--- config.mk ---
export PLATFORM = asap7
export DESIGN_NAME = i2s_dac_tx_flat
export DESIGN_NICKNAME = d
export VERILOG_FILES = /design/src/rtl/i2s_dac_tx_if.sv /design/src/rtl/i2s_dac_tx.sv /design/src/flat_wrapper.sv
export SDC_FILE = /design/constraint.sdc
export NUM_CORES = 1
export LEC_CHECK = 0
export ABC_CLOCK_PERIOD_IN_PS = 434
export BUFFER_PORTS_ARGS = -buffer_cell BUFx2_ASAP7_75t_R
export CORE_ASPECT_RATIO = 0.8
export CORE_MARGIN = 1
export CORE_UTILIZATION = 60
export CORNER = BC
export CTS_CLUSTER_SIZE = 14
export DETAILED_ROUTE_END_ITERATION = 16
export PLACE_DENSITY = 0.9
export REMOVE_ABC_BUFFERS = 1
export SETUP_SLACK_MARGIN = 2.0
export SLEW_MARGIN = 20
export SYNTH_ARGS = -nofsm -noshare
export SYNTH_HDL_FRONTEND = slang
export SYNTH_SLANG_ARGS = --single-unit
--- constraint.sdc ---
# times in ps, capacitances in fF
create_clock -name clk_fast -period 434 [get_ports clk_fast]
set_input_delay 43.4 -clock clk_fast [delete_from_list [all_inputs] [get_ports clk_fast]]
set_output_delay 43.4 -clock clk_fast [all_outputs]
set_load 0.5 [all_outputs]
--- src/rtl/i2s_dac_tx_if.sv ---
// Sample hand-off between the generator stage and the I2S DAC transmitter.
// The generator drives samples and the transmitter reports frame timing and buffer status.
interface i2s_dac_tx_if #(
    parameter int DATA_W = 24
);
    logic signed [DATA_W-1:0] sample_in;
    logic                     sample_valid;
    logic                     frame_req;
    logic                     underrun;
    logic                     overrun;

    modport master (
        output sample_in,
        output sample_valid,
        input  frame_req,
        input  underrun,
        input  overrun
    );

    modport slave (
        input  sample_in,
        input  sample_valid,
        output frame_req,
        output underrun,
        output overrun
    );
endinterface

--- src/rtl/i2s_dac_tx.sv ---
// Mono I2S transmitter: double-buffers one sample per frame, derives BCLK/LRCK from clk_fast,
// and sends the sample MSB-first in both the left and right slots with the standard one-bit delay.
module i2s_dac_tx #(
    parameter int BCLK_DIV = 4,
    parameter int DATA_W   = 24
) (
    input  logic         clk_fast,
    input  logic         rst,
    i2s_dac_tx_if.slave  smp,
    output logic         aud_bclk,
    output logic         aud_daclrck,
    output logic         aud_dacdat
);
    localparam int DIV_W = $clog2(BCLK_DIV);

    logic [DIV_W-1:0]         div_q, div_d;
    logic                     bclk_q;
    logic [5:0]               bit_q, bit_d;
    logic                     lrck_q;
    logic                     dat_q;
    logic signed [DATA_W-1:0] hold_q;
    logic                     full_q;
    logic signed [DATA_W-1:0] frame_q;

    logic div_wrap;
    logic fall;
    logic latch;

    // Bit of the word for slot s; slot 0 is the I2S delay bit and slots past the word are padding.
    function automatic logic slot_bit(input logic [4:0] s, input logic [DATA_W-1:0] w);
        int                si;
        logic [DATA_W-1:0] sh;
        si = int'(s);
        if (si >= 1 && si <= DATA_W) begin
            sh = w << (si - 1);
            return sh[DATA_W-1];
        end
        return 1'b0;
    endfunction

    always_comb begin
        div_wrap = (div_q == DIV_W'(BCLK_DIV - 1));
        div_d    = div_wrap ? '0 : div_q + 1'b1;
        fall     = div_wrap & bclk_q;
        latch    = fall & (bit_q == 6'd63);
        bit_d    = bit_q + 6'd1;
    end

    assign smp.frame_req = latch;
    assign smp.underrun  = latch & ~smp.sample_valid & ~full_q;
    assign smp.overrun   = smp.sample_valid & full_q & ~latch;

    assign aud_bclk    = bclk_q;
    assign aud_daclrck = lrck_q;
    assign aud_dacdat  = dat_q;

    always_ff @(posedge clk_fast) begin
        if (rst) begin
            div_q   <= '0;
            bclk_q  <= 1'b0;
            bit_q   <= 6'd63;
            lrck_q  <= 1'b0;
            dat_q   <= 1'b0;
            hold_q  <= '0;
            full_q  <= 1'b0;
            frame_q <= '0;
        end else begin
            div_q <= div_d;
            if (div_wrap) begin
                bclk_q <= ~bclk_q;
            end

            // Serial outputs move on BCLK falling edges so the codec sees them stable on the rise.
            if (fall) begin
                bit_q  <= bit_d;
                lrck_q <= bit_d[5];
                dat_q  <= slot_bit(bit_d[4:0], frame_q);
            end

            if (smp.sample_valid) begin
                hold_q <= smp.sample_in;
            end

            // A strobe coinciding with the latch bypasses the holding register.
            if (latch) begin
                full_q <= 1'b0;
                if (smp.sample_valid) begin
                    frame_q <= smp.sample_in;
                end else if (full_q) begin
                    frame_q <= hold_q;
                end
            end else if (smp.sample_valid) begin
                full_q <= 1'b1;
            end
        end
    end
endmodule

--- src/flat_wrapper.sv ---
// flat-port wrapper written by rule: the top's interface ports become plain ports
module i2s_dac_tx_flat 
#(
    parameter int BCLK_DIV = 4,
    parameter int DATA_W   = 24
)
  (clk_fast, rst, aud_bclk, aud_daclrck, aud_dacdat, smp_sample_in, smp_sample_valid, smp_frame_req, smp_underrun, smp_overrun);
  i2s_dac_tx_if #(.DATA_W(DATA_W)) smp_i ();
  input  logic clk_fast;
  input  logic rst;
  output logic aud_bclk;
  output logic aud_daclrck;
  output logic aud_dacdat;
  input wire logic [$bits(smp_i.sample_in)-1:0] smp_sample_in;
  input wire logic [$bits(smp_i.sample_valid)-1:0] smp_sample_valid;
  output wire logic [$bits(smp_i.frame_req)-1:0] smp_frame_req;
  output wire logic [$bits(smp_i.underrun)-1:0] smp_underrun;
  output wire logic [$bits(smp_i.overrun)-1:0] smp_overrun;
  assign smp_i.sample_in = smp_sample_in;
  assign smp_i.sample_valid = smp_sample_valid;
  assign smp_frame_req = smp_i.frame_req;
  assign smp_underrun = smp_i.underrun;
  assign smp_overrun = smp_i.overrun;
  i2s_dac_tx #(.BCLK_DIV(BCLK_DIV), .DATA_W(DATA_W)) u_core (.clk_fast(clk_fast), .rst(rst), .smp(smp_i), .aud_bclk(aud_bclk), .aud_daclrck(aud_daclrck), .aud_dacdat(aud_dacdat));
endmodule
# ---- Word level (Yosys, flattened, before mapping)
# Index checks and enable logic that the tools add are counted.
dict set report classes {
  add_sub_neg 3
  mul 0
  div_mod_pow 0
  order_cmp 2
  n_eq_ne 2
  shift 1
  muxes 7
  n_bitwise 10
  reduce_logical 5
}
# operator n
set op_table {}
lappend op_table {{24-bit two-way mux} 2}
lappend op_table {{24-bit by 32-bit left shift with 24-bit output} 1}
lappend op_table {{6-bit by 1-bit adder with 6-bit output (second input constant)} 1}
lappend op_table {{1-bit bitwise AND} 6}
lappend op_table {{6-bit == test (second input constant)} 1}
lappend op_table {{5-bit by 1-bit subtractor with 6-bit output (second input constant)} 1}
lappend op_table {{5-bit by 1-bit >= comparator with 1-bit output (second input constant)} 1}
lappend op_table {{5-bit <= comparator (second input constant)} 1}
lappend op_table {{1-bit two-way mux} 5}
lappend op_table {{1-bit NOT} 4}
lappend op_table {{2-bit OR reduction} 2}
lappend op_table {{2-bit by 1-bit adder with 2-bit output (second input constant)} 1}
lappend op_table {{2-bit == test (second input constant)} 1}
lappend op_table {{2-bit AND reduction} 1}
lappend op_table {{2-bit nonzero test} 1}
lappend op_table {{1-bit logical AND} 1}
dict set report word_totals {
  reg_bits 60
  latch_bits 0
  ram_bits 0
  romBits 0
  input_bits 27
  out_inout_bits 6
  elab_cells 38
  memories 0
}

# ---- Longest topological paths before layout
# Gate-level depths: netlist of the first run.
dict set report depth {
  ltp_word 7
  ltp_mapped 7
}

# ---- Worst setup path before layout of the first run
# Ideal clock, no wire load.
dict set report synth_timing {
  path_type {register -> register}
  from {register u_core.div_q[0]}
  to {register u_core.frame_q[18]}
  t_arrival_ps 196.1
  required_ps 418.8
  path_slack_ps 222.7
  stages_incl_launch_ff 8
  path_cell_list {DFFHQNx1 -> OR3x1 -> BUFx2 -> OR3x1 -> AO21x2 -> BUFx3 -> NAND2x1 -> OA211x2}
}
dict set report synth_via {
  elab_chain_len 4
}
# item line_no
set synth_lines {}
lappend synth_lines {{start: declaration} i2s_dac_tx.sv:16} ;# logic [DIV_W-1:0] div_q, div_d;
lappend synth_lines {{start signal: assignment} i2s_dac_tx.sv:68} ;# div_q <= div_d;
lappend synth_lines {{2-bit == test} i2s_dac_tx.sv:42} ;# div_wrap = (div_q == DIV_W'(BCLK_DIV - 1));
lappend synth_lines {{1-bit bitwise AND} i2s_dac_tx.sv:44} ;# fall = div_wrap & bclk_q;
lappend synth_lines {{1-bit bitwise AND} i2s_dac_tx.sv:45} ;# latch = fall & (bit_q == 6'd63);
lappend synth_lines {{2-bit AND reduction (no source line)} --}
lappend synth_lines {{end signal: assignment} i2s_dac_tx.sv:88} ;# frame_q <= smp.sample_in;
lappend synth_lines {{end signal: assignment} i2s_dac_tx.sv:90} ;# frame_q <= hold_q;
lappend synth_lines {{end: declaration} i2s_dac_tx.sv:23} ;# logic signed [DATA_W-1:0] frame_q;
# Every way passes these cells.
# A chain may end at the register's enable or synchronous reset.

# ---- Final worst setup path of the first run
dict set report layout_timing {
  from {register u_core.bit_q[0]}
  to {register u_core.frame_q[8]}
}
dict set report layout_via {
  elab_chain_len 3
}
# item line_no
set layout_lines {}
lappend layout_lines {{start: declaration} i2s_dac_tx.sv:18} ;# logic [5:0] bit_q, bit_d;
lappend layout_lines {{start signal: assignment} i2s_dac_tx.sv:75} ;# bit_q <= bit_d;
lappend layout_lines {{6-bit == test} i2s_dac_tx.sv:45}
lappend layout_lines {{1-bit bitwise AND} i2s_dac_tx.sv:45}
lappend layout_lines {{2-bit AND reduction (no source line)} --}
# Every way passes these cells.

==> metrics.md, run 1 <==
| Metric | Value |
|---|---|
| Status | finished, final reports clean |
| Yosys top cell by area | DFFHQNx1 |
| Final ANT Viol Nets | 0 |
| Critical path class | reg -> reg |
| Initial Util | 62.2% |
| Largest net degree at the start of global routing | 55 |
| Antenna cells | 0 |
| DP Worst Slack | 160 ps |
| Number of max-cap violations | 0 |
| First-pass GRT wire length | about 960 um |
| Rows | 26 |
| Synth top area share | 44.7% |
| Crit-path slowest cell | DFFHQNx1 |
| Grt ovf | 0 |
| IO buf count | 32 |
| Final Hold Vio Count | 0 |
| Pwr dens | around 10,000 nW/um2 |
| CTS tree | done |
| Worst setup margin | 150 ps |
| Crit-path cells | OR5x1 -> OR3x1 -> AO21x2 -> NAND2x1 -> OA211x2 |
| Vias in the first global route | between 2,000 and 2,500 |
| Worst Setup End Kind | flop |
| Die area | roughly 100 um2 |
| Root buffer cell | BUFx2 |
| Min-Delay Path Class | in -> reg |
| Maximum vdd drop | 2.61 mV |
| Initial drt markers | roughly 80 |
| Post-DR wirelength/cell | 1.49 um |
| Yosys reg bits | 60 |
| Slew margin rel. | approximately a fifth |
| Average size of a mapped cell | between 0.1 and 0.15 um2 |
| Placer Congestion | 0.516 |
| DP HPWL | 375 um |
| Die W | 11.0 um |
| Routed vias/inst | 6.43 |
| Top Metal Used | M5 |
| Synth unique cells | 27 |
| First-pass DRT Iterations | 3 |
| Clock Path Buffers | 2 |
| M2 wire length | 241 um |
| Fin. max-slew vios | 0 |
| Synthesized area | 39.1 um2 |
| Synth area leaders | DFFHQNx1, NAND2x1, OA211x2 |
| Final setup viols | 0 |
| Number of setup buffers added after CTS | 0 |
| Required time worst endpoint | 470 ps |
| Routed via count | roughly 2,400 |
| Setup tns final | 0 ps |
| Worst-Margin Slew | 252 ps |
| CP bufs+invs | 0 |
| H-tree depth | 3 |
| Reg clk slew, reported paths | between 20 and 25 ps |
| Layout cell share with drive strength beyond 1 | 46.1% |
| Num Clock Sinks | 60 |
| Min Tclk post-route | 284 ps |
| Nets | roughly 340 |
| Yosys warning total | 1 |
| Pleak | 28.4 nW |
| Total track usage | 7.28% |
| Layout area overhead | 10.2% |
| # resized after CTS | 0 |
| Post-route clock period utilization | 65.5% |
| DIE HEIGHT | 9.22 um |
| Core area | ~63 um2 |
| M4 WL | 45 um |
| # hold bufs at CTS | 0 |
| CP top delay family | simple AND/OR/NAND/NOR gates |
| RSZ-0062 raised after global routing | no |
| Routed M3 length | 251 um |
| Max FO, Critical Path | 48 |
| Cell count after synthesis | 292 |
| Crit-path max cell delay | 68 ps |
| Startpoint Class | flop |
| Sequential fraction of the synthesis area | 44.7% |
| Worst-Skew Late Latency | 45 ps |
| Critical Path AT | 320 ps |
| DRC errors left | 0 |
| CTS Buf Count | 9 |
| Worst Clk Skew | 3.60 ps |
| Total wire length | ~560 um |
| I/O Pins | 33 |
| Max Clock Freq | 3520 MHz |
| Area after DPL | 41.2 um2 |
| Final Instance Area | 43.1 um2 |
[layout make-up]
class,instances,area (um2)
flip-flops and latches,60,17.5
inverters,24,1.05
repair buffers,34,2.51
clock inverters,1,0.0729
multi-input cells,187,18.6
clock buffers,15,1.87
well taps,52,1.52
fillers,344,19.8
[synth_stat cells, drive strengths merged]
| cell | instances |
|---|---|
| NAND2 | 62 |
| AOI22 | 1 |
| XOR2 | 2 |
| DFFHQN | 60 |
| OA33 | 1 |
| AO21 | 7 |
| XNOR2 | 1 |
| OA21 | 25 |
| AND2 | 29 |
| NOR2 | 1 |
| AO31 | 2 |
| OR5 | 1 |
| OAI21 | 2 |
| OR2 | 2 |
| OR3 | 7 |
| OR4 | 1 |
| OA211 | 35 |
| AOI21 | 1 |
| AO22 | 1 |
| INV | 24 |
| BUF | 21 |
| AND3 | 5 |
| AO221 | 1 |
[worst paths after layout]
| kind | startpoint | endpoint | slack [ps] | cells after the start |
|---|---|---|---|---|
| max | u_core.bit_q[0]$_SDFFE_PP1P_ | u_core.frame_q[8]$_SDFFE_PP0P_ | 150 | 5 |
| min | rst | u_core.bit_q[1]$_SDFFE_PP1P_ | 18 | 2 |
| max reg2reg | u_core.bit_q[0]$_SDFFE_PP1P_ | u_core.frame_q[8]$_SDFFE_PP0P_ | 150 | 5 |
| min reg2reg | u_core.aud_bclk$_SDFFE_PP0P_ | u_core.aud_bclk$_SDFFE_PP0P_ | 48 | 2 |
[worst register-to-register path, delay by kind of cell, from the launching register on]
| family | cells | stage delay [ps] |
|---|---|---|
| simple gates | 3 | 126 |
| compound gates | 2 | 81 |
| flops | 1 | 68 |
[metal layers]
layer | vias up | GRT usage, %
M1 | 1019 | -
M7 | - | 0
M5 | 0 | 2.70
M4 | 22 | 4.34
M2 | 1273 | 16.3
M3 | 86 | 12.7
M6 | 0 | 0
[power breakdown]
part           switching [W]  leakage (nW)  internal [W]
registers         0.00000445          9.51      0.000215
clock network      0.0000760          1.57      0.000104
logic              0.0000174          17.4     0.0000241
[flip-flops by register name (all words and copies together) (netlist names)]
register and cells:
u_core.hold_q 24, u_core.div_q 2, u_core.aud_dacdat 1, u_core.frame_q 24, u_core.aud_bclk 1, u_core.aud_daclrck 1
u_core.full_q 1, u_core.bit_q 6
[cell families (layout without fill, tap and decap cells)]
group | count (synthesis) | count (layout) | synth area share, %
AND/OR/NAND/NOR | 108 | 108 | 24.2
flip-flops | 60 | 60 | 44.7
buffers and inverters | 45 | 74 | 7.75
XOR/XNOR | 3 | 3 | 1.23
AO/OA/AOI/OAI | 76 | 76 | 22.1
[metrics by stage]
step / util, % / power (W) / hold WS (ps) / cells
after floorplan: - / 0.000261 / 45.4 / 271
after global placement: 65.5 / 0.000268 / 47.8 / 357
after detailed placement: 65.5 / 0.000269 / 48.6 / 357
after CTS: 68.5 / 0.000444 / 16.3 / 373
after global routing: 68.5 / 0.000452 / 14.8 / 373
final: 68.5 / 0.000441 / 17.6 / 373
[cell usage in the layout, fill, tap and decap left out]
| cell type | count |
|---|---|
| OAI21x1 | 2 |
| XOR2x2 | 2 |
| BUFx24 | 1 |
| INVx1 | 24 |
| INVx3 | 1 |
| NAND2x1 | 62 |
| BUFx12 | 2 |
| AND2x2 | 29 |
| AO22x1 | 1 |
| OA211x2 | 35 |
| AND3x1 | 5 |
| AO221x1 | 1 |
| OA21x2 | 25 |
| AO31x2 | 2 |
| BUFx2 | 42 |
| OA33x2 | 1 |
| AO21x1 | 6 |
| BUFx4f | 2 |
| BUFx3 | 2 |
| OR5x1 | 1 |
| AOI22x1 | 1 |
| AO21x2 | 1 |
| OR2x2 | 2 |
| OR3x1 | 7 |
| DFFHQNx1 | 60 |
| OR4x1 | 1 |
| NOR2x1 | 1 |
| AOI21x1 | 1 |
| XNOR2x2 | 1 |
Note: power is estimated with default switching activity, not from simulation.
==> run 2, diff against run 1 <==
- ABC_CLOCK_PERIOD_IN_PS: 434 -> 285
- CORE_UTILIZATION: 60 -> 58
- PLACE_DENSITY: 0.9 -> 0.88
- clock period: 434 -> 285 ps (I/O delays scaled with it)
==> run 2 against run 1 <==
Sequential share of layout area shrank 0.20 points. Maximum frequency increased by 10%. Core utilization down 0.88 points. Via count up 2.4%. Critical path depth rose by 1. Sequential power rose by 52%. Register-to-register slack worse by 120 ps. Critical endpoint is now u_core.frame_q[21]$_SDFFE_PP0P_. Largest cell class unchanged. Highest routed layer unchanged.
==> metrics.md, run 2 (same netlist as run 1, synthesis figures left out) <==
| Metric | Value |
|---|---|
| RSZ-0062 raised after global routing | no (unchanged) |
| Final setup viols | 0 (unchanged) |
| Pwr dens | 14,000 nW/um2 (was 10,200 nW/um2) |
| First-pass GRT wire length | 997 um (was 961 um) |
| Post-DR wirelength/cell | 1.52 um (was 1.49 um) |
| Min Tclk post-route | 258 ps (was 284 ps) |
| Worst R2R Setup Slack | 27 ps (was 150 ps) |
| GR Util M2 | 15.8% (was 16.3%) |
| Routed vias/inst | 6.45 (was 6.43) |
| GRT M3 Usage | 13.4% (was 12.7%) |
| Total wire length | 578 um (was 556 um) |
| Layout cell share with drive strength beyond 1 | 47.4% (was 46.1%) |
| Hold Crit Depth | 2 (unchanged) |
| Largest net degree at the start of global routing | 33 (was 55) |
| Most frequent cells in the layout | NAND2x1, DFFHQNx1, BUFx2, OA211x2, AND2x2 (unchanged) |
| WHS Endpoint | u_core.full_q$_SDFFE_PP0P_ (was u_core.bit_q[1]$_SDFFE_PP1P_) |
| Maximum vdd drop | 3.73 mV (was 2.61 mV) |
| Max Clock Freq | 3880 MHz (was 3520 MHz) |
| # hold bufs at CTS | 0 (unchanged) |
| Die W | 11.2 um (was 11.0 um) |
| Total track usage | 7.31% (was 7.28%) |
| Die area | 105 um2 (was 102 um2) |
| CTS Buf Count | 9 (unchanged) |
| Max FO, Critical Path | 32 (was 48) |
| Initial Util | 61.1% (was 62.2%) |
| GRT busiest layer | M2 (unchanged) |
| Number of max-cap violations | 0 (unchanged) |
| Commonest non-fill, non-tap cell in the layout | NAND2x1 (unchanged) |
| Worst setup margin | 27.4 ps (was 150 ps) |
| M4 usage | 4.13% (was 4.34%) |
| Placer Congestion | 0.532 (was 0.516) |
| Hold path startpoint | smp_sample_valid (was rst) |
| Crit-path max cell delay | 55 ps (was 68 ps) |
| RR Endpoint | u_core.frame_q[21]$_SDFFE_PP0P_ (was u_core.frame_q[8]$_SDFFE_PP0P_) |
| Routed via count | 2,457 (was 2,400) |
| Number of setup buffers added after CTS | 0 (unchanged) |
| Reg-to-reg startpoint | u_core.bit_q[3]$_SDFFE_PP1P_ (was u_core.bit_q[0]$_SDFFE_PP1P_) |
| Initial drt markers | 68 (was 79) |
| DP HPWL | 413 um (was 375 um) |
| Core area | 64.1 um2 (was 62.9 um2) |
| Slew margin rel. | 78.5% (was 21.3%) |
| Biggest regs | u_core.frame_q (24), u_core.hold_q (24), u_core.bit_q (6) (unchanged) |
| DRC errors left | 0 (unchanged) |
| Final Hold Vio Count | 0 (unchanged) |
| IO buf count | 32 (unchanged) |
| CP bufs+invs | 1 (was 0) |
| DP Worst Slack | 36.8 ps (was 160 ps) |
| Critical Path AT | 295 ps (was 320 ps) |
| Worst-Margin Slew | 68.9 ps (was 252 ps) |
| Worst Setup End Kind | flop (unchanged) |
| Final ANT Viol Nets | 0 (unchanged) |
| Reg2Reg Depth | 6 (was 5) |
| Fin. max-slew vios | 0 (unchanged) |
| Grt ovf | 0 (unchanged) |
| Clock Path Buffers | 2 (unchanged) |
| Worst-Skew Late Latency | 45 ps (about the same) |
| CP top delay family | simple AND/OR/NAND/NOR gates (unchanged) |
| DIE HEIGHT | 9.35 um (was 9.22 um) |
| Rows | 26 (unchanged) |
| Crit-path cells | OR5x1 -> OR3x1 -> AO21x2 -> BUFx6f -> NAND2x1 -> OA211x2 (was OR5x1 -> OR3x1 -> AO21x2 -> NAND2x1 -> OA211x2) |
| CTS tree | done (unchanged) |
| Reg clk slew, reported paths | 24 ps (was 23 ps) |
| Antenna cells | 0 (unchanged) |
| Setup tns final | 0 ps (unchanged) |
| Min-Delay Path Class | in -> reg (unchanged) |
| Crit-path slowest cell | DFFHQNx1 (unchanged) |
| Worst Clk Skew | 3.89 ps (was 3.60 ps) |
| Status | finished, final reports clean (unchanged) |
| Critical path class | reg -> reg (unchanged) |
| First-pass DRT Iterations | 4 (was 3) |
| Root buffer cell | BUFx2 (unchanged) |
| Required time worst endpoint | 322 ps (was 470 ps) |
| Layout area overhead | 10.7% (was 10.2%) |
| Critical Path Source | u_core.bit_q[3]$_SDFFE_PP1P_ (was u_core.bit_q[0]$_SDFFE_PP1P_) |
| I/O Pins | 33 (unchanged) |
| Num Clock Sinks | 60 (unchanged) |
| Pleak | 28.8 nW (was 28.4 nW) |
| # resized after CTS | 0 (unchanged) |
| Post-route clock period utilization | 90.4% (was 65.5%) |
| Startpoint Class | flop (unchanged) |
| H-tree depth | 3 (unchanged) |
| Vias in the first global route | 2,449 (was 2,290) |
| Nets | 351 (was 343) |
-- run 2: where the power goes --
group          internal, W   total, W  switching (W)  leakage (nW)
clock network    0.0000919   0.000209       0.000117         0.984
registers         0.000328   0.000334     0.00000658          9.51
logic            0.0000366  0.0000638      0.0000271          18.3
total             0.000456   0.000607       0.000151          28.8
-- run 2: through the flow --
step	utilization (%)	total power, W	instances	hold WS [ps]	instance area [um2]
3_3_place_gp	65.3	0.000409	364	48.1	41.9
3_5_place_dp	65.3	0.000410	364	50.4	41.9
4_1_cts	67.5	0.000609	380	1.68	43.3
6_report	67.7	0.000607	381	4.22	43.3
5_1_grt	67.7	0.000622	381	1.27	43.3
2_1_floorplan	-	0.000397	271	30.5	37.2
-- run 2: final cells by class --
type | count | area (um2)
flip-flops and latches | 60 | 17.5
fillers | 349 | 20.7
inverters | 24 | 1.05
clock buffers | 13 | 1.20
repair buffers | 42 | 3.25
multi-input cells | 187 | 18.6
well taps | 52 | 1.52
clock inverters | 3 | 0.219
-- run 2: layer usage --
metal	wire length [um]	vias up
M1	-	1035
M2	242	1307
M3	263	95
M4	54	20
M5	18	0
M6	0	0
M7	0	-
-- run 2: how the worst max path moves through the flow --
stage | endpoint | slack (ps) | cells past startpoint
after floorplan | u_core.frame_q[0]$_SDFFE_PP0P_ | 0.9 | 5
final | u_core.frame_q[21]$_SDFFE_PP0P_ | 27 | 6
after global routing | u_core.frame_q[21]$_SDFFE_PP0P_ | 27 | 6
after CTS | u_core.frame_q[21]$_SDFFE_PP0P_ | 38 | 6
after global placement | u_core.frame_q[0]$_SDFFE_PP0P_ | 42 | 6
after detailed placement | u_core.frame_q[8]$_SDFFE_PP0P_ | 37 | 6
==> run 3, diff against run 2 <==
- CORE_MARGIN: 1 -> default
- HOLD_SLACK_MARGIN: default -> 15.0
==> run 3 against run 2 <==
Flip-flop and latch count is the same. Largest power group unchanged. Critical path depth did not move. Final area is 4.7% higher. Final cell count increased by 7.3%. Maximum frequency shrank 0.15%. Worst hold slack better by 16 ps. Core utilization is 3.2 points higher. Non-clock buffer count increased by 28.
==> metrics.md, run 3 (same netlist as run 1, synthesis figures left out) <==
| Metric | Value |
|---|---|
| Status | finished, final reports clean (unchanged) |
| Crit-path max cell delay | 54 ps (was 55 ps) |
| Rows | 26 (unchanged) |
| Core area | 64.1 um2 (unchanged) |
| Final ANT Viol Nets | 0 (unchanged) |
| Worst-Skew Late Latency | 45 ps (about the same) |
| Required time worst endpoint | 322 ps (about the same) |
| Total wire length | 599 um (was 578 um) |
| IO buf count | 32 (unchanged) |
| Post-DR wirelength/cell | 1.46 um (was 1.52 um) |
| Startpoint Class | flop (unchanged) |
| Die area | 105 um2 (unchanged) |
| M2 wire length | 258 um (was 242 um) |
| Initial drt markers | 79 (was 68) |
| Final Instance Area | 45.4 um2 (was 43.3 um2) |
| First-pass GRT wire length | 1040 um (was 997 um) |
| Min Tclk post-route | 258 ps (about the same) |
| Routed via count | 2,543 (was 2,457) |
| Commonest non-fill, non-tap cell in the layout | BUFx2 (was NAND2x1) |
| Pwr dens | 13,500 nW/um2 (was 14,000 nW/um2) |
| Worst Setup End Kind | flop (unchanged) |
| Biggest regs | u_core.frame_q (24), u_core.hold_q (24), u_core.bit_q (6) (unchanged) |
| Grt ovf | 0 (unchanged) |
| Critical Path Source | u_core.bit_q[3]$_SDFFE_PP1P_ (unchanged) |
| Routed M3 length | 275 um (was 263 um) |
| Root buffer cell | BUFx2 (unchanged) |
| Setup tns final | 0 ps (unchanged) |
| Layout cell share with drive strength beyond 1 | 51.5% (was 47.4%) |
| Maximum vdd drop | 3.73 mV (about the same) |
| Slew margin rel. | 78.5% (about the same) |
| Area after DPL | 41.9 um2 (unchanged) |
| Min-Delay Path Class | in -> reg (unchanged) |
| Reg clk slew, reported paths | 24 ps (about the same) |
| Worst Clk Skew | 3.90 ps (was 3.89 ps) |
| CTS Buf Count | 9 (unchanged) |
| M4 WL | 46 um (was 54 um) |
| Post-route clock period utilization | 90.5% (was 90.4%) |
| Number of max-cap violations | 0 (unchanged) |
| RSZ-0062 raised after global routing | no (unchanged) |
| Antenna cells | 0 (unchanged) |
| Die W | 11.2 um (unchanged) |
| Top Metal Used | M5 (unchanged) |
| Layout area overhead | 15.9% (was 10.7%) |
| Reg-to-reg startpoint | u_core.bit_q[3]$_SDFFE_PP1P_ (unchanged) |
| Num Clock Sinks | 60 (unchanged) |
| Critical path class | reg -> reg (unchanged) |
| Final Hold Vio Count | 0 (unchanged) |
| Pleak | 30.0 nW (was 28.8 nW) |
| Total track usage | 7.57% (was 7.31%) |
| Hold path startpoint | smp_sample_in[14] (was smp_sample_valid) |
| Critical Path AT | 295 ps (about the same) |
| Final setup viols | 0 (unchanged) |
| First-pass DRT Iterations | 4 (unchanged) |
| DP HPWL | 413 um (unchanged) |
| Number of setup buffers added after CTS | 0 (unchanged) |
| Routed vias/inst | 6.22 (was 6.45) |
| DIE HEIGHT | 9.35 um (unchanged) |
| Crit-path slowest cell | DFFHQNx1 (unchanged) |
| H-tree depth | 3 (unchanged) |
| CP bufs+invs | 1 (unchanged) |
| Placer Congestion | 0.532 (unchanged) |
| Vias in the first global route | 2,554 (was 2,449) |
| Largest net degree at the start of global routing | 33 (unchanged) |
| Max FO, Critical Path | 32 (unchanged) |
| Max Clock Freq | 3880 MHz (about the same) |
| Initial Util | 61.1% (unchanged) |
| CTS tree | done (unchanged) |
| Fin. max-slew vios | 0 (unchanged) |
| DRC errors left | 0 (unchanged) |
| Pwr Total | 0.000615 W (was 0.000607 W) |
| Most frequent cells in the layout | BUFx2, NAND2x1, DFFHQNx1, OA211x2, AND2x2 (was NAND2x1, DFFHQNx1, BUFx2, OA211x2, AND2x2) |
| Hold slack | 20.4 ps (was 4.22 ps) |
| Nets | 379 (was 351) |
| Worst-Margin Slew | 68.9 ps (about the same) |
| Clock Path Buffers | 2 (unchanged) |
| Crit-path cells | OR5x1 -> OR3x1 -> AO21x2 -> BUFx6f -> NAND2x1 -> OA211x2 (unchanged) |
| CP top delay family | simple AND/OR/NAND/NOR gates (unchanged) |
| I/O Pins | 33 (unchanged) |
## run 3: changes by cell type in the layout (fill, tap and decap cells not counted)
| cell | before | now |
|---|---|---|
| BUFx2 | 43 | 71 |
## run 3: area by class of cell
type	instances	area (um2)
Sequential cell	60	17.5
Timing Repair Buffer	70	5.29
Inverter	24	1.05
Clock buffer	13	1.20
Fill cell	342	18.7
Clock inverter	3	0.219
Multi-Input combinational cell	187	18.6
Tap cell	52	1.52
## run 3: metrics by stage
stage          cells  setup WS (ps)  util, %
2_1_floorplan    271          0.943        -
3_3_place_gp     364           42.1     65.3
3_5_place_dp     364           36.8     65.3
4_1_cts          407           38.3     70.6
5_1_grt          409           26.6     70.8
6_report         409           27.0     70.8
## run 3: routing by layer
layer,vias up,global-route usage (%)
M4,22,3.78
M7,-,0
M1,1091,-
M3,90,14.1
M2,1340,16.5
M6,0,0
M5,0,2.70
## run 3: path summary, 6_finish.rpt
path                                    end  slack [ps]  cells after the start
max          u_core.frame_q[8]$_SDFFE_PP0P_          27                      6
min          u_core.hold_q[14]$_SDFFE_PP0P_          20                      4
max reg2reg  u_core.frame_q[8]$_SDFFE_PP0P_          27                      6
min reg2reg    u_core.aud_bclk$_SDFFE_PP0P_          50                      2
## run 3: power by group
part,switching (W),total (W),internal (W)
Clock,0.000117,0.000208,0.0000919
Combinational,0.0000292,0.0000722,0.0000430
Sequential,0.00000658,0.000334,0.000328
Total,0.000152,0.000615,0.000462
## run 3: worst register-to-register path: stages, from the launching register on
cell and delay (ps):
DFFHQNx1 54, OR5x1 43, OR3x1 32, AO21x2 40
BUFx6f 33, NAND2x1 28, OA211x2 21
## run 3: repair_timing
item                      CTS  global route
hold buffers               27             2
hold endpoints to repair   31             5
gates resized for setup     0             0
